===== config.mk =====
export PLATFORM = ihp-sg13g2
export DESIGN_NAME = mrv1_issue_sched_flat
export DESIGN_NICKNAME = d
export VERILOG_FILES = /design/src/rtl/mrv1_pkg.sv /design/src/rtl/mrv1_issue_sched_if.sv /design/src/rtl/mrv1_rr_arb.sv /design/src/rtl/mrv1_issue_sched.sv /design/src/flat_wrapper.sv
export SDC_FILE = /design/constraint.sdc
export NUM_CORES = 1
export LEC_CHECK = 0
export BUFFER_PORTS_ARGS = -buffer_cell sg13g2_buf_4
export CORE_MARGIN = 18
export CORE_UTILIZATION = 61
export DETAILED_ROUTE_END_ITERATION = 10
export GPL_TIMING_DRIVEN = 0
export PLACE_DENSITY = 0.92
export SYNTH_ARGS = -nofsm -noshare
export SYNTH_HDL_FRONTEND = slang
export SYNTH_SLANG_ARGS = --single-unit
export TNS_END_PERCENT = 100

===== constraint.sdc =====
create_clock -name clk_i -period 6.5 [get_ports clk_i]
set_clock_uncertainty 0.2 [all_clocks]
set_input_delay 0.325 -clock clk_i [delete_from_list [all_inputs] [get_ports clk_i]]
set_output_delay 0.325 -clock clk_i [all_outputs]
set_load 0.01 [all_outputs]

===== src/rtl/mrv1_pkg.sv =====
// Shared definitions for the MRV1 issue stage.
package mrv1_pkg;

  // Per-thread issue state.
  typedef enum logic [1:0] {
    IDLE  = 2'd0,
    RUN   = 2'd1,
    FLUSH = 2'd2
  } th_state_e;

endpackage : mrv1_pkg


===== src/rtl/mrv1_issue_sched_if.sv =====
// Decode-to-issue handshake bundle for the multithreaded issue scheduler.
// The master side drives thread status and flushes; the slave side is the scheduler.
interface mrv1_issue_sched_if #(
  parameter int NUM_THREADS_P = 8,
  parameter int NUM_FU_P      = 4
);
  localparam int TID_WIDTH_LP = $clog2(NUM_THREADS_P);

  logic [NUM_THREADS_P-1:0]               th_en_i;
  logic [NUM_THREADS_P-1:0]               insn_vld_i;
  logic [NUM_THREADS_P-1:0]               iq_rdy_i;
  logic [NUM_THREADS_P-1:0]               rs_conflict_i;
  logic [NUM_THREADS_P-1:0][NUM_FU_P-1:0] fu_req_i;
  logic [NUM_FU_P-1:0]                    exec_fu_rdy_i;
  logic                                   flush_vld_i;
  logic [TID_WIDTH_LP-1:0]                flush_tid_i;

  logic                                   issue_vld_o;
  logic [TID_WIDTH_LP-1:0]                issue_tid_o;
  logic [NUM_THREADS_P-1:0]               deq_o;
  logic [NUM_THREADS_P-1:0]               th_busy_o;
  logic [31:0]                            issue_cnt_o;

  modport master (
    output th_en_i, insn_vld_i, iq_rdy_i, rs_conflict_i, fu_req_i,
           exec_fu_rdy_i, flush_vld_i, flush_tid_i,
    input  issue_vld_o, issue_tid_o, deq_o, th_busy_o, issue_cnt_o
  );

  modport slave (
    input  th_en_i, insn_vld_i, iq_rdy_i, rs_conflict_i, fu_req_i,
           exec_fu_rdy_i, flush_vld_i, flush_tid_i,
    output issue_vld_o, issue_tid_o, deq_o, th_busy_o, issue_cnt_o
  );

endinterface : mrv1_issue_sched_if


===== src/rtl/mrv1_rr_arb.sv =====
// Rotating-priority arbiter: picks the first requester at or above ptr_i,
// wrapping past the top thread back to thread 0.
module mrv1_rr_arb #(
  parameter int NUM_THREADS_P = 8
) (
  input  logic [NUM_THREADS_P-1:0]         req_i,
  input  logic [$clog2(NUM_THREADS_P)-1:0] ptr_i,
  output logic [NUM_THREADS_P-1:0]         gnt_o,
  output logic [$clog2(NUM_THREADS_P)-1:0] gnt_tid_o,
  output logic                             gnt_vld_o
);
  localparam int TID_WIDTH_LP = $clog2(NUM_THREADS_P);

  logic [TID_WIDTH_LP-1:0] idx;

  // Walk the threads starting at ptr_i; the thread count is a power of two so
  // the index wraps by plain truncation.
  always_comb begin
    // NOTE: every output of a combinational block gets a default first so no
    // path leaves it unassigned, which would otherwise infer a latch.
    gnt_o     = '0;
    gnt_tid_o = '0;
    gnt_vld_o = 1'b0;
    idx       = '0;
    for (int i = 0; i < NUM_THREADS_P; i++) begin
      idx = ptr_i + TID_WIDTH_LP'(i);
      if (!gnt_vld_o && req_i[idx]) begin
        gnt_vld_o  = 1'b1;
        gnt_tid_o  = idx;
        gnt_o[idx] = 1'b1;
      end
    end
  end

endmodule : mrv1_rr_arb


===== src/rtl/mrv1_issue_sched.sv =====
// Multithreaded issue scheduler: one instruction per cycle from the eligible
// threads in round-robin order, with per-thread IDLE/RUN/FLUSH tracking.
module mrv1_issue_sched
  import mrv1_pkg::*;
#(
  parameter int NUM_THREADS_P  = 8,
  parameter int NUM_FU_P       = 4,
  parameter int FLUSH_CYCLES_P = 2
) (
  input  logic              clk_i,
  input  logic              rst_i,
  mrv1_issue_sched_if.slave bus
);
  localparam int TID_WIDTH_LP = $clog2(NUM_THREADS_P);
  localparam int CNT_WIDTH_LP = $clog2(FLUSH_CYCLES_P + 1);

  th_state_e               state_q [NUM_THREADS_P];
  th_state_e               state_d [NUM_THREADS_P];
  logic [CNT_WIDTH_LP-1:0] cnt_q   [NUM_THREADS_P];
  logic [CNT_WIDTH_LP-1:0] cnt_d   [NUM_THREADS_P];

  logic [TID_WIDTH_LP-1:0]  rr_ptr_q, rr_ptr_d;
  logic [TID_WIDTH_LP-1:0]  last_tid_q, last_tid_d;
  logic [31:0]              issue_cnt_q, issue_cnt_d;

  logic [NUM_THREADS_P-1:0] elig;
  logic [NUM_THREADS_P-1:0] gnt;
  logic [TID_WIDTH_LP-1:0]  gnt_tid;
  logic                     gnt_vld;

  // A thread may issue when running, its head is ready, an FU it wants is
  // free, and it is not being flushed this very cycle.
  always_comb begin
    elig = '0;
    for (int i = 0; i < NUM_THREADS_P; i++) begin
      elig[i] = (state_q[i] == RUN)
              & bus.insn_vld_i[i]
              & bus.iq_rdy_i[i]
              & ~bus.rs_conflict_i[i]
              & (|(bus.fu_req_i[i] & bus.exec_fu_rdy_i))
              & ~(bus.flush_vld_i && (bus.flush_tid_i == TID_WIDTH_LP'(i)));
    end
  end

  mrv1_rr_arb #(
    .NUM_THREADS_P (NUM_THREADS_P)
  ) u_rr_arb (
    .req_i     (elig),
    .ptr_i     (rr_ptr_q),
    .gnt_o     (gnt),
    .gnt_tid_o (gnt_tid),
    .gnt_vld_o (gnt_vld)
  );

  assign bus.issue_vld_o = gnt_vld;
  assign bus.deq_o       = gnt;
  assign bus.issue_tid_o = gnt_vld ? gnt_tid : last_tid_q;
  assign bus.issue_cnt_o = issue_cnt_q;

  // Busy flags mirror the FLUSH state of each thread.
  always_comb begin
    bus.th_busy_o = '0;
    for (int i = 0; i < NUM_THREADS_P; i++) begin
      bus.th_busy_o[i] = (state_q[i] == FLUSH);
    end
  end

  // Per-thread next state; a flush outranks enable changes and restarts the
  // blocking window even if one is already running.
  always_comb begin
    for (int i = 0; i < NUM_THREADS_P; i++) begin
      state_d[i] = state_q[i];
      cnt_d[i]   = cnt_q[i];
      unique case (state_q[i])
        IDLE: begin
          if (bus.th_en_i[i]) state_d[i] = RUN;
        end
        RUN: begin
          if (bus.flush_vld_i && (bus.flush_tid_i == TID_WIDTH_LP'(i))) begin
            state_d[i] = FLUSH;
            cnt_d[i]   = CNT_WIDTH_LP'(FLUSH_CYCLES_P);
          end else if (!bus.th_en_i[i]) begin
            state_d[i] = IDLE;
          end
        end
        FLUSH: begin
          if (bus.flush_vld_i && (bus.flush_tid_i == TID_WIDTH_LP'(i))) begin
            cnt_d[i] = CNT_WIDTH_LP'(FLUSH_CYCLES_P);
          end else if (cnt_q[i] == CNT_WIDTH_LP'(1)) begin
            state_d[i] = bus.th_en_i[i] ? RUN : IDLE;
            cnt_d[i]   = '0;
          end else begin
            cnt_d[i] = cnt_q[i] - CNT_WIDTH_LP'(1);
          end
        end
        default: begin
          state_d[i] = IDLE;
          cnt_d[i]   = '0;
        end
      endcase
    end
  end

  // Round-robin pointer, last granted thread and issue counter advance on a grant.
  always_comb begin
    rr_ptr_d    = rr_ptr_q;
    last_tid_d  = last_tid_q;
    issue_cnt_d = issue_cnt_q;
    if (gnt_vld) begin
      rr_ptr_d    = gnt_tid + TID_WIDTH_LP'(1);
      last_tid_d  = gnt_tid;
      issue_cnt_d = issue_cnt_q + 32'd1;
    end
  end

  // State registers with asynchronous active-low reset.
  always_ff @(posedge clk_i or negedge rst_i) begin
    if (!rst_i) begin
      // NOTE: the per-thread arrays are control state, not data storage, so
      // every element is reset; a thread must never wake up in RUN or FLUSH.
      for (int i = 0; i < NUM_THREADS_P; i++) begin
        state_q[i] <= IDLE;
        cnt_q[i]   <= '0;
      end
      rr_ptr_q    <= '0;
      last_tid_q  <= '0;
      issue_cnt_q <= '0;
    end else begin
      // NOTE: non-blocking assignments so every register samples the values
      // from before this edge, regardless of statement order.
      for (int i = 0; i < NUM_THREADS_P; i++) begin
        state_q[i] <= state_d[i];
        cnt_q[i]   <= cnt_d[i];
      end
      rr_ptr_q    <= rr_ptr_d;
      last_tid_q  <= last_tid_d;
      issue_cnt_q <= issue_cnt_d;
    end
  end

endmodule : mrv1_issue_sched


===== src/flat_wrapper.sv =====
// flat-port wrapper written by rule: the top's interface ports become plain ports
module mrv1_issue_sched_flat import mrv1_pkg::*;
#(
  parameter int NUM_THREADS_P  = 8,
  parameter int NUM_FU_P       = 4,
  parameter int FLUSH_CYCLES_P = 2
)
  (clk_i, rst_i, bus_th_en_i, bus_insn_vld_i, bus_iq_rdy_i, bus_rs_conflict_i, bus_fu_req_i, bus_exec_fu_rdy_i, bus_flush_vld_i, bus_flush_tid_i, bus_issue_vld_o, bus_issue_tid_o, bus_deq_o, bus_th_busy_o, bus_issue_cnt_o);
  mrv1_issue_sched_if #(.NUM_THREADS_P(NUM_THREADS_P), .NUM_FU_P(NUM_FU_P)) bus_i ();
  input  logic clk_i;
  input  logic rst_i;
  input wire logic [$bits(bus_i.th_en_i)-1:0] bus_th_en_i;
  input wire logic [$bits(bus_i.insn_vld_i)-1:0] bus_insn_vld_i;
  input wire logic [$bits(bus_i.iq_rdy_i)-1:0] bus_iq_rdy_i;
  input wire logic [$bits(bus_i.rs_conflict_i)-1:0] bus_rs_conflict_i;
  input wire logic [$bits(bus_i.fu_req_i)-1:0] bus_fu_req_i;
  input wire logic [$bits(bus_i.exec_fu_rdy_i)-1:0] bus_exec_fu_rdy_i;
  input wire logic [$bits(bus_i.flush_vld_i)-1:0] bus_flush_vld_i;
  input wire logic [$bits(bus_i.flush_tid_i)-1:0] bus_flush_tid_i;
  output wire logic [$bits(bus_i.issue_vld_o)-1:0] bus_issue_vld_o;
  output wire logic [$bits(bus_i.issue_tid_o)-1:0] bus_issue_tid_o;
  output wire logic [$bits(bus_i.deq_o)-1:0] bus_deq_o;
  output wire logic [$bits(bus_i.th_busy_o)-1:0] bus_th_busy_o;
  output wire logic [$bits(bus_i.issue_cnt_o)-1:0] bus_issue_cnt_o;
  assign bus_i.th_en_i = bus_th_en_i;
  assign bus_i.insn_vld_i = bus_insn_vld_i;
  assign bus_i.iq_rdy_i = bus_iq_rdy_i;
  assign bus_i.rs_conflict_i = bus_rs_conflict_i;
  assign bus_i.fu_req_i = bus_fu_req_i;
  assign bus_i.exec_fu_rdy_i = bus_exec_fu_rdy_i;
  assign bus_i.flush_vld_i = bus_flush_vld_i;
  assign bus_i.flush_tid_i = bus_flush_tid_i;
  assign bus_issue_vld_o = bus_i.issue_vld_o;
  assign bus_issue_tid_o = bus_i.issue_tid_o;
  assign bus_deq_o = bus_i.deq_o;
  assign bus_th_busy_o = bus_i.th_busy_o;
  assign bus_issue_cnt_o = bus_i.issue_cnt_o;
  mrv1_issue_sched #(.NUM_THREADS_P(NUM_THREADS_P), .NUM_FU_P(NUM_FU_P), .FLUSH_CYCLES_P(FLUSH_CYCLES_P)) u_core (.clk_i(clk_i), .rst_i(rst_i), .bus(bus_i));
endmodule

## Word-level counts from Yosys, hierarchy flattened

Index checks and enable logic that the tools add are counted.

| word-level totals | value |
|---|---|
| register bits after elaboration | 70 |
| input bits | 74 |
| output and inout bits | 52 |
| logic and storage cells | 410 |

| cells by class | value |
|---|---|
| add/sub/neg operators | 17 |
| $lt $le $gt $ge | 16 |
| equality and inequality tests | 71 |
| multiplexer cells | 145 |
| bitwise logic cells | 79 |
| reductions and logical operators | 63 |

Operators by type and width:

| cell | count |
|---|---|
| 2-to-1 mux 2 bit | 64 |
| case mux 2 bit (3 select lines) | 16 |
| 2-to-1 mux 8 bit | 8 |
| OR 8 bit | 7 |
| != test 2 bit (second input constant) | 24 |
| AND 1 bit | 40 |
| adder 32 x 1 -> 32 bit (second input constant) | 1 |
| AND 4 bit | 8 |
| equality test 2 x 1 -> 1 bit (second input constant) | 16 |
| < comparator 3 x 4 -> 1 bit (second input constant) | 8 |
| 2-to-1 mux 1 bit | 32 |
| AND reduction 4 bit | 8 |
| OR reduction 4 bit | 8 |
| 2-to-1 mux 3 bit | 9 |
| binary-select mux 1 bit (select 3 bit) | 8 |
| demux 1 bit (select 3 bit) | 8 |
| greater-or-equal comparator 3 x 1 -> 1 bit (second input constant) | 8 |
| != test 3 bit (second input constant) | 8 |
| NOT 1 bit | 24 |
| logical AND 1 bit | 23 |
| equality test 2 bit (second input constant) | 8 |
| logical NOT 2 bit | 8 |
| != test 2 x 1 -> 1 bit (second input constant) | 8 |
| AND reduction 2 bit | 8 |
| 9 further kinds | 31 |

## Depth between registers and ports, before layout

Gate-level depths: netlist of the first run.

| logic depth | value |
|---|---|
| depth after elaboration | 31 |
| gate-level depth with buffers | 18 |

## Hierarchy

A second synthesis of the first run with hierarchy kept.

| second synthesis, totals | value |
|---|---|
| cells, all modules | 609 |
| area, all modules | 9259.2 um^2 |

By module, submodules not included:

| module | instances | cells an instance | area each (um^2) | sequential area each (um^2) |
|---|---|---|---|---|
| mrv1_issue_sched | 1 | 386 | 6556.3 | 3429.2 |
| mrv1_rr_arb | 1 | 223 | 2702.9 | 0.0 |

## Worst setup path before layout of the first run

No wires, ideal clock.

| timing path | value |
|---|---|
| kind | in2reg |
| start | in bus_exec_fu_rdy_i[3] |
| end | reg u_core.issue_cnt_q[12], in the netlist u_core.bus.issue_cnt_o[12] |
| arrival | 2308 ps |
| slack | 3868 ps |
| stages | 18 |
| path buffers | 6 |
| path through | buf_2 > a22oi_1 > and2_1 > or3_2 > buf_4 > mux4_1 > a221oi_1 > buf_2 > nor4_2 > and3_1 > buf_8 > inv_8 > and4_1 > buf_8 > and4_1 > buf_8 > nand4_1 > xnor2_1 |

| between the ends | value |
|---|---|
| word-level cells in the longest chain between the ends | 28 |

Ends and longest elaborated chain:

| item | RTL line | RTL |
|---|---|---|
| start: declaration | flat_wrapper.sv:17 | `input wire logic [$bits(bus_i.exec_fu_rdy_i)-1:0] bus_exec_fu_rdy_i;` |
| AND 4 bit | mrv1_issue_sched.sv:40 | `& (\|(bus.fu_req_i[i] & bus.exec_fu_rdy_i))` |
| OR reduction 4 bit | mrv1_issue_sched.sv:40 |  |
| AND 1 bit | mrv1_issue_sched.sv:40 |  |
| AND 1 bit | mrv1_issue_sched.sv:41 | `& ~(bus.flush_vld_i && (bus.flush_tid_i == TID_WIDTH_LP'(i)));` |
| binary-select mux 1 bit (select 3 bit) | mrv1_rr_arb.sv:27 | `if (!gnt_vld_o && req_i[idx]) begin` |
| 2-to-1 mux 1 bit (not written as such) | mrv1_rr_arb.sv:27 |  |
| 2-to-1 mux 1 bit | mrv1_rr_arb.sv:27 |  |
| logical NOT 1 bit | mrv1_rr_arb.sv:27 |  |
| (+13 left out) | - |  |
| 2-to-1 mux 1 bit | mrv1_rr_arb.sv:27 |  |
| logical NOT 1 bit | mrv1_rr_arb.sv:27 |  |
| logical AND 1 bit | mrv1_rr_arb.sv:27 |  |
| 2-to-1 mux 1 bit | mrv1_rr_arb.sv:27 |  |
| logical NOT 1 bit | mrv1_rr_arb.sv:27 |  |
| logical AND 1 bit | mrv1_rr_arb.sv:27 |  |
| 2-to-1 mux 1 bit * | mrv1_rr_arb.sv:27 |  |
| net bus_issue_vld_o | flat_wrapper.sv:20 | `output wire logic [$bits(bus_i.issue_vld_o)-1:0] bus_issue_vld_o;` |
| end signal: assignment | mrv1_issue_sched.sv:137 | `issue_cnt_q <= issue_cnt_d;` |
| end: declaration | mrv1_issue_sched.sv:24 | `logic [31:0] issue_cnt_q, issue_cnt_d;` |

The timed path passes the listed nets; every way through them passes the cells marked *. The select of a mux whose other input is x is not followed.
A chain may end at the register's enable or synchronous reset.

## Final worst setup path of the first run

| timing path | value |
|---|---|
| start | reg u_core.state_q[12] (netlist bit) |
| end | out bus_issue_tid_o[0] |

| between the ends | value |
|---|---|
| word-level cells in the longest chain between the ends | 31 |

Ends and longest elaborated chain:

| item | RTL line | RTL |
|---|---|---|
| start: declaration | mrv1_issue_sched.sv:17 | `th_state_e state_q [NUM_THREADS_P];` |
| start signal: indexed assignment | mrv1_issue_sched.sv:132 | `state_q[i] <= state_d[i];` |
| equality test 2 x 1 -> 1 bit * | mrv1_issue_sched.sv:36 | `elig[i] = (state_q[i] == RUN)` |
| AND 1 bit * | mrv1_issue_sched.sv:37 | `& bus.insn_vld_i[i]` |
| AND 1 bit * | mrv1_issue_sched.sv:38 | `& bus.iq_rdy_i[i]` |
| AND 1 bit * | mrv1_issue_sched.sv:39 | `& ~bus.rs_conflict_i[i]` |
| AND 1 bit * | mrv1_issue_sched.sv:40 |  |
| AND 1 bit * | mrv1_issue_sched.sv:41 |  |
| binary-select mux 1 bit (select 3 bit) | mrv1_rr_arb.sv:27 |  |
| 2-to-1 mux 1 bit (not written as such) | mrv1_rr_arb.sv:27 |  |
| (+15 left out) | - |  |
| 2-to-1 mux 1 bit | mrv1_rr_arb.sv:27 |  |
| logical NOT 1 bit | mrv1_rr_arb.sv:27 |  |
| logical AND 1 bit | mrv1_rr_arb.sv:27 |  |
| 2-to-1 mux 1 bit | mrv1_rr_arb.sv:27 |  |
| logical NOT 1 bit | mrv1_rr_arb.sv:27 |  |
| logical AND 1 bit | mrv1_rr_arb.sv:27 |  |
| 2-to-1 mux 3 bit or 2-to-1 mux 1 bit (tied branches) | mrv1_rr_arb.sv:27 |  |
| 2-to-1 mux 3 bit * | - |  |
| end: declaration | flat_wrapper.sv:21 | `output wire logic [$bits(bus_i.issue_tid_o)-1:0] bus_issue_tid_o;` |

Mark *: on every way between the ends. The rest lies on a longest branch, timed or not. The select of a mux whose other input is x is not followed.

==> summary.log, run 1 <==
INFO  run_status     status=finished with violations
INFO  run_status     violations_in_the_final_reports=fanout limit
INFO  layout         area_growth=26.45%
INFO  drt            drc=0
INFO  worst_setup_path critical_path_class=flip-flop to output port
INFO  cts            worst_skew_pair.late_latency=340ps
INFO  power_and_ir_drop net_switching_component_of_the_power=0.5986mW
INFO  synth          synth-seq-cells=70
INFO  grt            first_global_vias=5,603
INFO  cts            tritoncts=done
INFO  timing         timing.final.crit_period=3317ps
INFO  worst_setup_path setup.worst_path.end_class=output port
INFO  timing         post-route-worst-setup-slack=3183ps
INFO  drt            routedWlPerCell=30.12um
INFO  drt            routed-wl-metal3=9061um
INFO  timing         timing.setup.tns=0ps
INFO  worst_setup_path cp-start-kind=flip-flop
INFO  synth          yosysWarnings=1
INFO  drt            metal4RoutedLength=2382um
INFO  power_and_ir_drop relative_contribution_of_the_clock_network_to_total_power=17.0%
INFO  drt            metal2_length=13,310um
INFO  floorplan      core_area=0.01569mm2
INFO  synth          netlist_top_cells_area=sg13g2_dfrbpq_1 35%, sg13g2_mux4_1 5.9%, sg13g2_o21ai_1 5.6%, sg13g2_xnor2_1 4.5%, sg13g2_nand2_1 4.3%
INFO  synth          synth_top_cell_area_share=35.36%
INFO  timing         slew-limit-headroom=87.63%
INFO  synth          postSynth.topFlopCell=sg13g2_dfrbpq_1
INFO  timing         max_fanout_violation_count=1
INFO  worst_setup_path worst_ep_required_time=5970ps
INFO  drt            firstDrtPassIters=4
INFO  place          detailedPlace.worstSlack=3371ps
INFO  floorplan      dieWidth=162.1um
INFO  drt            viasPerCell=7.054
INFO  worst_setup_path timing.reg2reg.setup_slack=3590ps
INFO  floorplan      taps=0
INFO  cts            clockRootBuffer=sg13g2_buf_4
INFO  cts            cts_sinks=70
INFO  grt            gr-total-overflow=0
INFO  worst_setup_path cp.arrival=2790ps
INFO  power_and_ir_drop power.internal=1.280mW
INFO  power_and_ir_drop static-leakage-power=320.6nW
INFO  drt            dr.first_iter.drc_count=512
INFO  worst_setup_path reg2reg_depth=15
INFO  grt            wire_length_of_the_first_global_routing_pass=39,000um
INFO  grt            antenna_found_initial=0
INFO  timing         layout_worst_path_cycle_share=51.04%
INFO  layout         nets=892
INFO  floorplan      fp.dieH=162.1um
INFO  min_path       hold_path.class=flip-flop to flip-flop
INFO  cts            post_cts_resized=0
INFO  timing         maxClockFrequency=0.3014GHz
INFO  cts            ctsHtreeMaxLevel=4
INFO  place          buffer_ports.inserted=121
INFO  place          routabilityCongestion=0.5271
INFO  timing         report.final.slew_viol_count=0
INFO  grt            grt_max_degree=17
INFO  worst_setup_path reg2reg_from=u_core.state_q[12]$_DFFE_PN0P_
INFO  worst_setup_path crit-reg2reg-capture=u_core.bus.issue_cnt_o[12]$_DFFE_PN0P_
INFO  synth          synth.lib_cells_used.distinct=41
INFO  cts            clock_path_buffers=2
INFO  layout         drive_gt1_share=22.64%
INFO  drt            routed_wl=24,880um
INFO  floorplan      std_cell_rows=33
INFO  synth          synth.yosys.seq_area_share=35.36%
INFO  cts            cts.clk_slew.worst_paths=30ps
INFO  timing         timing_worst_slew_pin_value=310.2ps
INFO  synth          synth.top_cells.by_count=70 x sg13g2_dfrbpq_1, 60 x sg13g2_o21ai_1, 57 x sg13g2_nand2_1
INFO  worst_setup_path critical_path_peak_fanout=8
INFO  grt            grt.total_usage=12.89%
INFO  cts            cts_post_setup_buffers_inserted=0
INFO  place          hpwl=19,250um
INFO  place          dpl_cell_area=0.01169mm2
INFO  timing         grt_setup_unrepaired=no
INFO  timing         setup_viols_final=0
INFO  floorplan      initial_utilization=61.83%
INFO  layout         fill_cells=631
INFO  synth          post_synth_instance_area=0.009700mm2
INFO  synth          yosys.cell_count.top_type=sg13g2_dfrbpq_1
INFO  floorplan      boundaryPins=126
INFO  synth          synth_fp_nets=712
INFO  power_and_ir_drop power-per-cell-area=153.2mW/mm2
INFO  timing         finalHoldViolCount=0
INFO  worst_setup_path worst_setup_path_endpoint=bus_issue_tid_o[0]
INFO  synth          synthesis.area_per_instance=15.20um2
INFO  layout         design_area=0.01227mm2
INFO  synth          post_synth_inst_count=638
INFO  cts            tritoncts.num_buffers=17
INFO  drt            vias=5,827
INFO  power_and_ir_drop power_frac_comb=44.4%
INFO  power_and_ir_drop max-vdd-ir-drop=0.003250V
INFO  synth          synthDominantAreaCellType=sg13g2_dfrbpq_1
INFO  power_and_ir_drop seq_power_share=38.6%
INFO  layout         antenna-diode-count=0
INFO  power_and_ir_drop switching_fraction=31.86%
INFO  floorplan      dieArea=0.02628mm2
INFO  drt            remaining_number_of_nets_flagged_by_the_antenna_check_after_routing=0
INFO  worst_setup_path startpoint=u_core.state_q[12]$_DFFE_PN0P_
INFO  run            maxCapViolCount=0
INFO  cts            cts_hold_repair.buffers=8
[power groups by stage]
stage | registers [mW] | logic [mW] | clock network, mW
after floorplan | 0.719 | 0.540 | 0
after global placement | 0.723 | 0.745 | 0
after detailed placement | 0.728 | 0.800 | 0
after CTS | 0.724 | 0.816 | 0.322
after global routing | 0.731 | 0.884 | 0.342
final | 0.726 | 0.834 | 0.320
[registers in the layout, indices dropped and copies added, names as in the netlist]
name	flops
u_core.bus.issue_cnt_o	32
u_core.cnt_q	16
u_core.last_tid_q	3
u_core.rr_ptr_q	3
u_core.state_q	16
[per-stage QoR]
step | cells | hold slack [ps] | total power, mW | util [%]
global route | 826 | 106.5 | 1.957 | 78.19
global placement | 759 | 72.07 | 1.468 | 73.03
finish | 826 | 83.29 | 1.879 | 78.19
floorplan | 638 | 69.61 | 1.259 | -
detailed placement | 791 | 77.28 | 1.527 | 74.51
CTS | 826 | 86.78 | 1.862 | 78.19
[worst min path at each step]
stage	startpoint	to	slack, ps	cells after the start
global placement	u_core.bus.issue_cnt_o[31]$_DFFE_PN0P_	u_core.bus.issue_cnt_o[31]$_DFFE_PN0P_	70	1
finish	u_core.bus.issue_cnt_o[31]$_DFFE_PN0P_	u_core.bus.issue_cnt_o[31]$_DFFE_PN0P_	80	1
detailed placement	u_core.bus.issue_cnt_o[31]$_DFFE_PN0P_	u_core.bus.issue_cnt_o[31]$_DFFE_PN0P_	80	1
CTS	u_core.bus.issue_cnt_o[31]$_DFFE_PN0P_	u_core.bus.issue_cnt_o[31]$_DFFE_PN0P_	90	1
global route	u_core.bus.issue_cnt_o[31]$_DFFE_PN0P_	u_core.bus.issue_cnt_o[31]$_DFFE_PN0P_	110	1
floorplan	u_core.cnt_q[11]$_DFFE_PN0P_	u_core.cnt_q[11]$_DFFE_PN0P_	70	2
[worst max-delay path, stage by stage (launching register included)]
cell and delay [ps]:
sg13g2_dfrbpq_1 240, sg13g2_nor2b_1 140, sg13g2_nand4_1 290, sg13g2_nor3_2 290, sg13g2_mux2_1 210, sg13g2_mux4_1 270
sg13g2_a221oi_1 60, sg13g2_buf_1 150, sg13g2_nand2_2 60, sg13g2_buf_1 180, sg13g2_and3_1 170, sg13g2_a22oi_1 130
sg13g2_a21o_1 170, sg13g2_buf_4 90
[layout by cell type, fill, tap and decap left out, types with 6 or more instances in the layout]
cell                  instances
sg13g2_o21ai_1               60
sg13g2_buf_4                132
sg13g2_buf_1                 54
sg13g2_inv_1                 36
sg13g2_buf_2                  9
sg13g2_buf_8                 24
sg13g2_nand2b_1              17
sg13g2_nand2_1               57
sg13g2_dfrbpq_1              70
sg13g2_nand4_1               16
sg13g2_a21o_1                16
sg13g2_a22oi_1               31
sg13g2_and4_1                 7
sg13g2_nor2b_1                9
sg13g2_a21oi_1               43
sg13g2_mux4_1                15
sg13g2_nor3_1                 9
sg13g2_nor2_1                45
sg13g2_or3_1                  7
sg13g2_xnor2_1               30
sg13g2_and2_1                26
sg13g2_or2_1                 10
sg13g2_mux2_1                19
sg13g2_nor4_1                14
sg13g2_nand3_1               12
sg13g2_dlygate4sd3_1          8
sg13g2_xor2_1                 6
sg13g2_and3_1                 9
[layout make-up]
type                            instances  area, um2  area share (%)
Buffer                                 49      575.2           4.689
Inverter                               30      181.4           1.479
Multi-Input combinational cell        489       5514           44.96
Sequential cell                        70       3429           27.96
Clock inverter                         10      54.43          0.4438
Timing Repair Buffer                  161       2119           17.28
Clock buffer                           17      391.9           3.195
[routing by layer]
layer	vias up	share of wire (%)	track usage, %
Metal5	-	0.51	0.09467
Metal3	398	36	16.84
Metal2	2700	53	35.61
Metal4	16	9.6	1.458
Metal1	2713	-	-
[logic make-up (layout without fill, tap and decap cells)]
logic type	count (synthesis)	count (layout)	share of synthesized area, %
muxes	37	37	10.06
buffers and inverters	79	267	7.801
AOI/OAI and AO/OA	156	156	16.10
DFF	70	70	35.36
xor gates and xnor gates	36	36	5.388
and+or+nand+nor	260	260	25.29
(Power assumes the default switching activity.)
==> inputs of run 2 (changes only) <==
--- a/config.mk
+++ b/config.mk
@@ -7,10 +7,10 @@
 export LEC_CHECK = 0
 export BUFFER_PORTS_ARGS = -buffer_cell sg13g2_buf_4
 export CORE_MARGIN = 18
-export CORE_UTILIZATION = 61
+export CORE_UTILIZATION = 51
 export DETAILED_ROUTE_END_ITERATION = 10
 export GPL_TIMING_DRIVEN = 0
-export PLACE_DENSITY = 0.92
+export PLACE_DENSITY = 0.82
 export SYNTH_ARGS = -nofsm -noshare
 export SYNTH_HDL_FRONTEND = slang
 export SYNTH_SLANG_ARGS = --single-unit
==> constraint.sdc (replaced) <==
create_clock -name clk_i -period 3 [get_ports clk_i]
set_clock_uncertainty 0.2 [all_clocks]
set_input_delay 0.15 -clock clk_i [delete_from_list [all_inputs] [get_ports clk_i]]
set_output_delay 0.15 -clock clk_i [all_outputs]
set_load 0.01 [all_outputs]
==> run 2 against run 1 <==
Effect of this change: the flow still finishes with violations (fanout limit); register-to-register slack got worse by 3400 ps; critical path depth grew 1; largest cell class unchanged; sequential power up 120%; non-clock buffer count grew 44; via count is 2.1% lower; worst setup slack worse by 3000 ps; sequential cell count stayed put; combinational power rose by 130%; routed wire length is 3.3% lower; global-route usage down 2.5 points; hold slack got worse by 39 ps.
==> summary.log, run 2 (same netlist as run 1, synthesis figures left out) <==
INFO  run_status     status=finished with violations [unchanged]
INFO  run_status     violations_in_the_final_reports=fanout limit [unchanged]
INFO  power_and_ir_drop power.internal=2.845mW [was 1.280 mW]
INFO  cts            clockRootBuffer=sg13g2_buf_4 [unchanged]
INFO  floorplan      fp.dieH=173.9um [was 162.1 um]
INFO  drt            firstDrtPassIters=4 [unchanged]
INFO  worst_setup_path cp.arrival=2510ps [was 2790 ps]
INFO  layout         layout.cells.most_common_list=138 x sg13g2_buf_4, 77 x sg13g2_buf_1, 68 x sg13g2_dfrbpq_1, 60 x sg13g2_o21ai_1, 55 x sg13g2_nand2_1 [was 132 x sg13g2_buf_4, 70 x sg13g2_dfrbpq_1, 60 x sg13g2_o21ai_1, 57 x sg13g2_nand2_1, 54 x sg13g2_buf_1]
INFO  grt            wire_length_of_the_first_global_routing_pass=36,970um [was 39,000 um]
INFO  layout         design_area=0.01274mm2 [was 0.01227 mm2]
INFO  power_and_ir_drop relative_contribution_of_the_clock_network_to_total_power=16.7% [was 17.0%]
INFO  worst_setup_path setup.worst_path.end_class=output port [unchanged]
INFO  power_and_ir_drop static-leakage-power=471.6nW [was 320.6 nW]
INFO  power_and_ir_drop switching_fraction=31.43% [was 31.86%]
INFO  drt            routed_wl=24,060um [was 24,880 um]
INFO  layout         antenna-diode-count=0 [unchanged]
INFO  place          buffer_ports.inserted=121 [unchanged]
INFO  timing         finalHoldViolCount=0 [unchanged]
INFO  timing         timing.hold.ws=44.74ps [was 83.29 ps]
INFO  min_path       hold_path.class=input port to flip-flop [was flip-flop to flip-flop]
INFO  layout         drive_gt1_share=24.37% [was 22.64%]
INFO  timing         slew-limit-headroom=89.24% [was 87.63%]
INFO  timing         layout_worst_path_cycle_share=95.36%
INFO  power_and_ir_drop max-vdd-ir-drop=0.007016V [was 0.003250 V]
INFO  timing         max_fanout_violation_count=1 [unchanged]
INFO  floorplan      dieWidth=173.9um [was 162.1 um]
INFO  cts            cts.clk_slew.worst_paths=30ps [about the same]
INFO  cts            worst_skew_pair.late_latency=330ps [was 340 ps]
INFO  drt            routedWlPerCell=27.66um [was 30.12 um]
INFO  grt            first_global_vias=5,508 [was 5,603]
INFO  timing         timing.final.crit_period=2861ps
INFO  timing         report.final.slew_viol_count=0 [unchanged]
INFO  power_and_ir_drop totalPowerFinal=4.149mW [was 1.879 mW]
INFO  power_and_ir_drop power_frac_comb=45.5% [was 44.4%]
INFO  floorplan      taps=0 [unchanged]
INFO  floorplan      dieArea=0.03024mm2 [was 0.02628 mm2]
INFO  timing         maxClockFrequency=0.3495GHz
INFO  power_and_ir_drop net_switching_component_of_the_power=1.304mW [was 0.5986 mW]
INFO  timing         setup_viols_final=0 [unchanged]
INFO  drt            vias=5,702 [was 5,827]
INFO  cts            ctsHtreeMaxLevel=4 [unchanged]
INFO  grt            antenna_found_initial=0 [unchanged]
INFO  worst_setup_path critical_path_class=flip-flop to output port [unchanged]
INFO  place          routabilityCongestion=0.5206 [was 0.5271]
INFO  layout         largest_reg_flops=32 [unchanged]
INFO  floorplan      std_cell_rows=36 [was 33]
INFO  worst_setup_path critical_path_peak_fanout=8 [unchanged]
INFO  cts            cts_sinks=70 [unchanged]
INFO  grt            grt.total_usage=10.42% [was 12.89%]
INFO  drt            drc=0 [unchanged]
INFO  run            maxCapViolCount=0 [unchanged]
INFO  cts            tritoncts.num_buffers=17 [unchanged]
INFO  worst_setup_path worst_ep_required_time=2650ps [was 5970 ps]
INFO  place          dpl_cell_area=0.01169mm2 [unchanged]
INFO  layout         layout_commonest_cell=sg13g2_buf_4 [unchanged]
INFO  grt            grt_max_degree=17 [unchanged]
INFO  layout         nets=936 [was 892]
INFO  power_and_ir_drop seq_power_share=37.8% [was 38.6%]
INFO  timing         timing_worst_slew_pin_value=269.9ps [was 310.2 ps]
INFO  floorplan      boundaryPins=126 [unchanged]
INFO  worst_setup_path cp-start-kind=flip-flop [unchanged]
INFO  cts            tritoncts=done [unchanged]
INFO  place          hpwl=18,760um [was 19,250 um]
INFO  drt            dr.first_iter.drc_count=387 [was 512]
INFO  grt            gr-total-overflow=0 [unchanged]
INFO  power_and_ir_drop power-per-cell-area=325.6mW/mm2 [was 153.2 mW/mm2]
INFO  drt            viasPerCell=6.554 [was 7.054]
INFO  layout         area_growth=31.39% [was 26.45%]
INFO  floorplan      initial_utilization=51.92% [was 61.83%]
INFO  timing         timing.setup.tns=0ps [unchanged]
INFO  drt            remaining_number_of_nets_flagged_by_the_antenna_check_after_routing=0 [unchanged]
INFO  cts            clock_path_buffers=2 [unchanged]
INFO  floorplan      core_area=0.01868mm2 [was 0.01569 mm2]
==> run 2: final cells by class <==
class / count / area (um2)
Sequential cell: 70 / 3433
Fill cell: 882 / 5937
Multi-Input combinational cell: 489 / 5545
Buffer: 48 / 577.0
Clock buffer: 17 / 391.9
Timing Repair Buffer: 206 / 2558
Clock inverter: 10 / 54.43
Inverter: 30 / 185.1
==> run 2: critical path, stage by stage (launching register included) <==
cell and delay (ps):
sg13g2_dfrbpq_1 230, sg13g2_buf_8 100, sg13g2_buf_1 200, sg13g2_nor4_1 120, sg13g2_nor4_2 200, sg13g2_o21ai_1 180
sg13g2_a221oi_1 220, sg13g2_buf_2 140, sg13g2_buf_1 80, sg13g2_nand2_1 170, sg13g2_mux2_1 160, sg13g2_mux2_1 110
sg13g2_nor2_1 60, sg13g2_or3_1 100, sg13g2_buf_4 90
==> run 2: timing repair <==
| item | CTS | global route |
|---|---|---|
| hold endpoints to repair | 14 | 0 |
| hold buffers | 15 | 0 |
| setup endpoints to repair | 4 | 11 |
| resized for setup | 1 | 22 |
| gates cloned | 0 | 0 |
| pin swaps | 3 | 17 |
| setup buffers | 4 | 34 |
==> run 2: final timing paths <==
| path | from | endpoint | slack, ps | cells after the start |
|---|---|---|---|---|
| min | bus_flush_tid_i[1] | u_core.cnt_q[3]$_DFFE_PN0P_ | 40 | 5 |
| max reg2reg | u_core.state_q[6]$_DFFE_PN0P_ | u_core.bus.issue_cnt_o[12]$_DFFE_PN0P_ | 180 | 17 |
| max | u_core.rr_ptr_q[0]$_DFFE_PN0P_ | bus_deq_o[5] | 140 | 14 |
| min in group asynchronous | rst_i | u_core.bus.issue_cnt_o[31]$_DFFE_PN0P_ | 60 | 2 |
| min reg2reg | u_core.bus.issue_cnt_o[31]$_DFFE_PN0P_ | u_core.bus.issue_cnt_o[31]$_DFFE_PN0P_ | 90 | 1 |
| max in group asynchronous | rst_i | u_core.state_q[12]$_DFFE_PN0P_ | 1660 | 5 |
==> run 2: per-layer routing <==
layer	global-route usage, %	wire (um)
Metal5	0	29
Metal4	0.4614	1613
Metal3	14.45	9326
Metal2	28.56	13090
==> run 2: power by group through the flow <==
stage	combinational (mW)	clock (mW)	sequential (mW)
floorplan	1.17	0	1.56
global placement	1.63	0	1.57
detailed placement	1.74	0	1.58
CTS	1.77	0.707	1.56
global route	2.01	0.754	1.58
finish	1.89	0.694	1.57
==> run 2: through the flow <==
step,instances,setup slack (ps),utilization (%)
global route,870,-10.88,68.22
CTS,837,7.415,66.44
detailed placement,791,175.4,62.57
finish,870,139.1,68.22
floorplan,638,516.7,-
global placement,759,239.3,61.32
==> inputs of run 3 (changes only) <==
--- a/config.mk
+++ b/config.mk
@@ -8,6 +8,7 @@
 export BUFFER_PORTS_ARGS = -buffer_cell sg13g2_buf_4
 export CORE_MARGIN = 18
 export CORE_UTILIZATION = 51
+export CTS_BUF_LIST = sg13g2_buf_16
 export DETAILED_ROUTE_END_ITERATION = 10
 export GPL_TIMING_DRIVEN = 0
 export PLACE_DENSITY = 0.82
==> run 3 against run 2 <==
Effect of this change: combinational power shrank 4%; clock-buffer cell count did not move; non-clock buffer count down 19; total power rose by 10%; critical path type is now input port to output port; largest cell class unchanged; sequential power hardly changed; final cell count shrank 2.2%; hold slack gained 20 ps; the flow still finishes with violations (fanout limit); worst setup slack got worse by 3.4 ps; register-to-register slack gained 70 ps; utilization grew 0.71 points; via count is 1.3% lower; die area did not move; highest routed layer unchanged.
==> summary.log, run 3 (same netlist as run 1, synthesis figures left out) <==
INFO  timing         finalHoldViolCount=0 [unchanged]
INFO  power_and_ir_drop switching_fraction=29.44% [was 31.43%]
INFO  timing         layout_worst_path_cycle_share=95.47% [was 95.36%]
INFO  run_status     status=finished with violations [unchanged]
INFO  cts            ctsHtreeMaxLevel=4 [unchanged]
INFO  grt            grt.total_usage=10.46% [was 10.42%]
INFO  drt            drc=0 [unchanged]
INFO  layout         layout.cells.most_common_list=134 x sg13g2_buf_4, 70 x sg13g2_dfrbpq_1, 68 x sg13g2_buf_1, 60 x sg13g2_o21ai_1, 57 x sg13g2_nand2_1 [was 138 x sg13g2_buf_4, 77 x sg13g2_buf_1, 68 x sg13g2_dfrbpq_1, 60 x sg13g2_o21ai_1, 55 x sg13g2_nand2_1]
INFO  worst_setup_path path_cells=buf_4 > nand2_1 > nor2_2 > buf_1 > or4_1 > mux2_1 > nand4_1 > buf_2 > a221oi_1 > buf_1 > nand2_2 > buf_1 > o21ai_1 > a21oi_1 > mux2_1 > o21ai_1 > buf_4 [was buf_8 > buf_1 > nor4_1 > nor4_2 > o21ai_1 > a221oi_1 > buf_2 > buf_1 > nand2_1 > mux2_1 > mux2_1 > nor2_1 > or3_1 > buf_4]
INFO  timing         max_fanout_violation_count=1 [unchanged]
INFO  worst_setup_path cp-start-kind=input port [was flip-flop]
INFO  place          buffer_ports.inserted=121 [unchanged]
INFO  layout         fill_cells=868 [was 882]
INFO  drt            vias=5,626 [was 5,702]
INFO  cts            clockRootBuffer=sg13g2_buf_16 [was sg13g2_buf_4]
INFO  run_status     violations_in_the_final_reports=fanout limit [unchanged]
INFO  floorplan      dieArea=0.03024mm2 [unchanged]
INFO  cts            tritoncts=done [unchanged]
INFO  timing         setup_viols_final=0 [unchanged]
INFO  worst_setup_path cpMostUsedCell=sg13g2_buf_1
INFO  layout         nets=917 [was 936]
INFO  power_and_ir_drop static-leakage-power=473.3nW [was 471.6 nW]
INFO  power_and_ir_drop power_frac_comb=39.9% [was 45.5%]
INFO  power_and_ir_drop power-per-cell-area=354.4mW/mm2 [was 325.6 mW/mm2]
INFO  layout         antenna-diode-count=0 [unchanged]
INFO  floorplan      dieWidth=173.9um [unchanged]
INFO  grt            gr-total-overflow=0 [unchanged]
INFO  drt            remaining_number_of_nets_flagged_by_the_antenna_check_after_routing=0 [unchanged]
INFO  power_and_ir_drop relative_contribution_of_the_clock_network_to_total_power=25.7% [was 16.7%]
INFO  drt            routedWlPerCell=28.13um [was 27.66 um]
INFO  cts            tritoncts.num_buffers=17 [unchanged]
INFO  worst_setup_path worst_ep_required_time=2650ps [about the same]
INFO  timing         report.final.slew_viol_count=0 [unchanged]
INFO  power_and_ir_drop max-vdd-ir-drop=0.009098V [was 0.007016 V]
INFO  timing         timing_worst_slew_pin_value=263.8ps [was 269.9 ps]
INFO  worst_setup_path timing.critical_path.slowest_cell_delay=210ps [was 230 ps]
INFO  floorplan      std_cell_rows=36 [unchanged]
INFO  place          routabilityCongestion=0.5206 [unchanged]
INFO  layout         drive_gt1_share=23.50% [was 24.37%]
INFO  drt            routed_wl=23,940um [was 24,060 um]
INFO  timing         maxClockFrequency=0.3491GHz [was 0.3495 GHz]
INFO  timing         slew-limit-headroom=89.48% [was 89.24%]
INFO  layout         layout_commonest_cell=sg13g2_buf_4 [unchanged]
INFO  floorplan      fp.dieH=173.9um [unchanged]
INFO  layout         area_growth=32.75% [was 31.39%]
INFO  floorplan      boundaryPins=126 [unchanged]
INFO  worst_setup_path critical_path_peak_fanout=8 [unchanged]
INFO  place          detailedPlace.worstSlack=175.4ps [unchanged]
INFO  worst_setup_path worst_path_max_delay_cell=sg13g2_nand2_1 [was sg13g2_dfrbpq_1]
INFO  layout         largest_reg_flops=32 [unchanged]
INFO  floorplan      initial_utilization=51.92% [unchanged]
INFO  timing         post-route-worst-setup-slack=135.8ps [was 139.1 ps]
INFO  worst_setup_path cp.arrival=2510ps [about the same]
INFO  run            maxCapViolCount=0 [unchanged]
INFO  worst_setup_path setup.worst_path.end_class=output port [unchanged]
INFO  grt            grt_max_degree=17 [unchanged]
INFO  timing         timing.final.crit_period=2864ps [was 2861 ps]
INFO  grt            antenna_found_initial=0 [unchanged]
INFO  grt            wire_length_of_the_first_global_routing_pass=36,990um [was 36,970 um]
INFO  cts            worst_skew_pair.late_latency=210ps [was 330 ps]
INFO  worst_setup_path critical_path_class=input port to output port [was flip-flop to output port]
INFO  power_and_ir_drop net_switching_component_of_the_power=1.344mW [was 1.304 mW]
INFO  floorplan      core_area=0.01868mm2 [unchanged]
INFO  power_and_ir_drop power.internal=3.220mW [was 2.845 mW]
INFO  cts            clock_path_buffers=2 [unchanged]
INFO  power_and_ir_drop seq_power_share=34.4% [was 37.8%]
INFO  layout         multi_input_area=0.005528mm2 [was 0.005545 mm2]
INFO  drt            firstDrtPassIters=4 [unchanged]
INFO  cts            cts_sinks=70 [unchanged]
INFO  place          hpwl=18,760um [unchanged]
INFO  floorplan      taps=0 [unchanged]
INFO  drt            viasPerCell=6.611 [was 6.554]
INFO  grt            first_global_vias=5,481 [was 5,508]
INFO  layout         layout.area.seq=0.003429mm2 [was 0.003433 mm2]
INFO  min_path       hold_path.class=input port to flip-flop [unchanged]
INFO  cts            cts.clk_slew.worst_paths=20ps [was 30 ps]
INFO  timing         timing.hold.ws=64.60ps [was 44.74 ps]
INFO  drt            dr.first_iter.drc_count=441 [was 387]
## run 3: cell count changes in the layout (fill, tap and decap cells not counted), moves of 4 or more
cell	previous run	this run
sg13g2_buf_1	77	68
sg13g2_buf_16	0	17
sg13g2_buf_4	138	134
sg13g2_buf_8	24	8
sg13g2_dlygate4sd3_1	15	8
## run 3: worst max-delay path, delay by kind of cell
kind | cells | cell delay, ps
buf+inv | 6 | 850
mux | 2 | 290
simple gates | 5 | 720
compound gates | 4 | 490
## run 3: stage by stage
| step | std cells | utilization [%] | area [um2] | power, mW | TNS [ps] |
|---|---|---|---|---|---|
| global route | 851 | 68.93 | 12880 | 4.755 | -25.58 |
| finish | 851 | 68.93 | 12880 | 4.564 | 0 |
| CTS | 826 | 67.69 | 12640 | 4.509 | 0 |
| global placement | 759 | 61.32 | 11460 | 3.194 | 0 |
| floorplan | 638 | - | 9700 | 2.728 | 0 |
| detailed placement | 791 | 62.57 | 11690 | 3.311 | 0 |
## run 3: repair_timing
item,4_1_cts,5_1_grt
setup buffers,0,25
hold buffers,8,0
setup endpoints to repair,0,11
hold endpoints to repair,8,0
resized for setup,0,5
## run 3: area by class of cell
| type | count | share of cell area, % |
|---|---|---|
| multi-input combinational | 489 | 42.93 |
| sequential | 70 | 26.63 |
| timing repair buffer | 186 | 18.15 |
| clock buffer | 17 | 5.988 |
| buffer | 49 | 4.467 |
| inverter | 30 | 1.409 |
| clock inverter | 10 | 0.4227 |
## run 3: final timing paths
kind                                                              from                                endpoint  slack (ps)  depth (start not counted)
worst min-delay path                                bus_flush_tid_i[0]           u_core.state_q[5]$_DFFE_PN0P_          60                          5
worst max register to register          u_core.state_q[14]$_DFFE_PN0P_  u_core.bus.issue_cnt_o[12]$_DFFE_PN0P_         250                         17
max in group asynchronous                                        rst_i             u_core.cnt_q[9]$_DFFE_PN0P_        1560                          5
worst max-delay path                                bus_flush_tid_i[2]                            bus_deq_o[2]         140                         17
worst min register to register  u_core.bus.issue_cnt_o[31]$_DFFE_PN0P_  u_core.bus.issue_cnt_o[31]$_DFFE_PN0P_          90                          1
min in group asynchronous                                        rst_i  u_core.bus.issue_cnt_o[31]$_DFFE_PN0P_         160                          2
## run 3: power by group through the flow
stage	Combinational (mW)	Sequential [mW]	Clock, mW
after floorplan	1.17	1.56	0
after global placement	1.63	1.57	0
after detailed placement	1.74	1.58	0
after CTS	1.76	1.57	1.19
after global routing	1.94	1.59	1.23
final	1.82	1.57	1.17
## run 3: routing by layer
layer	GRT usage (%)	wire length [um]
Metal2	28.81	12810
Metal3	14.49	9285
Metal4	0.3274	1793
Metal5	0	52
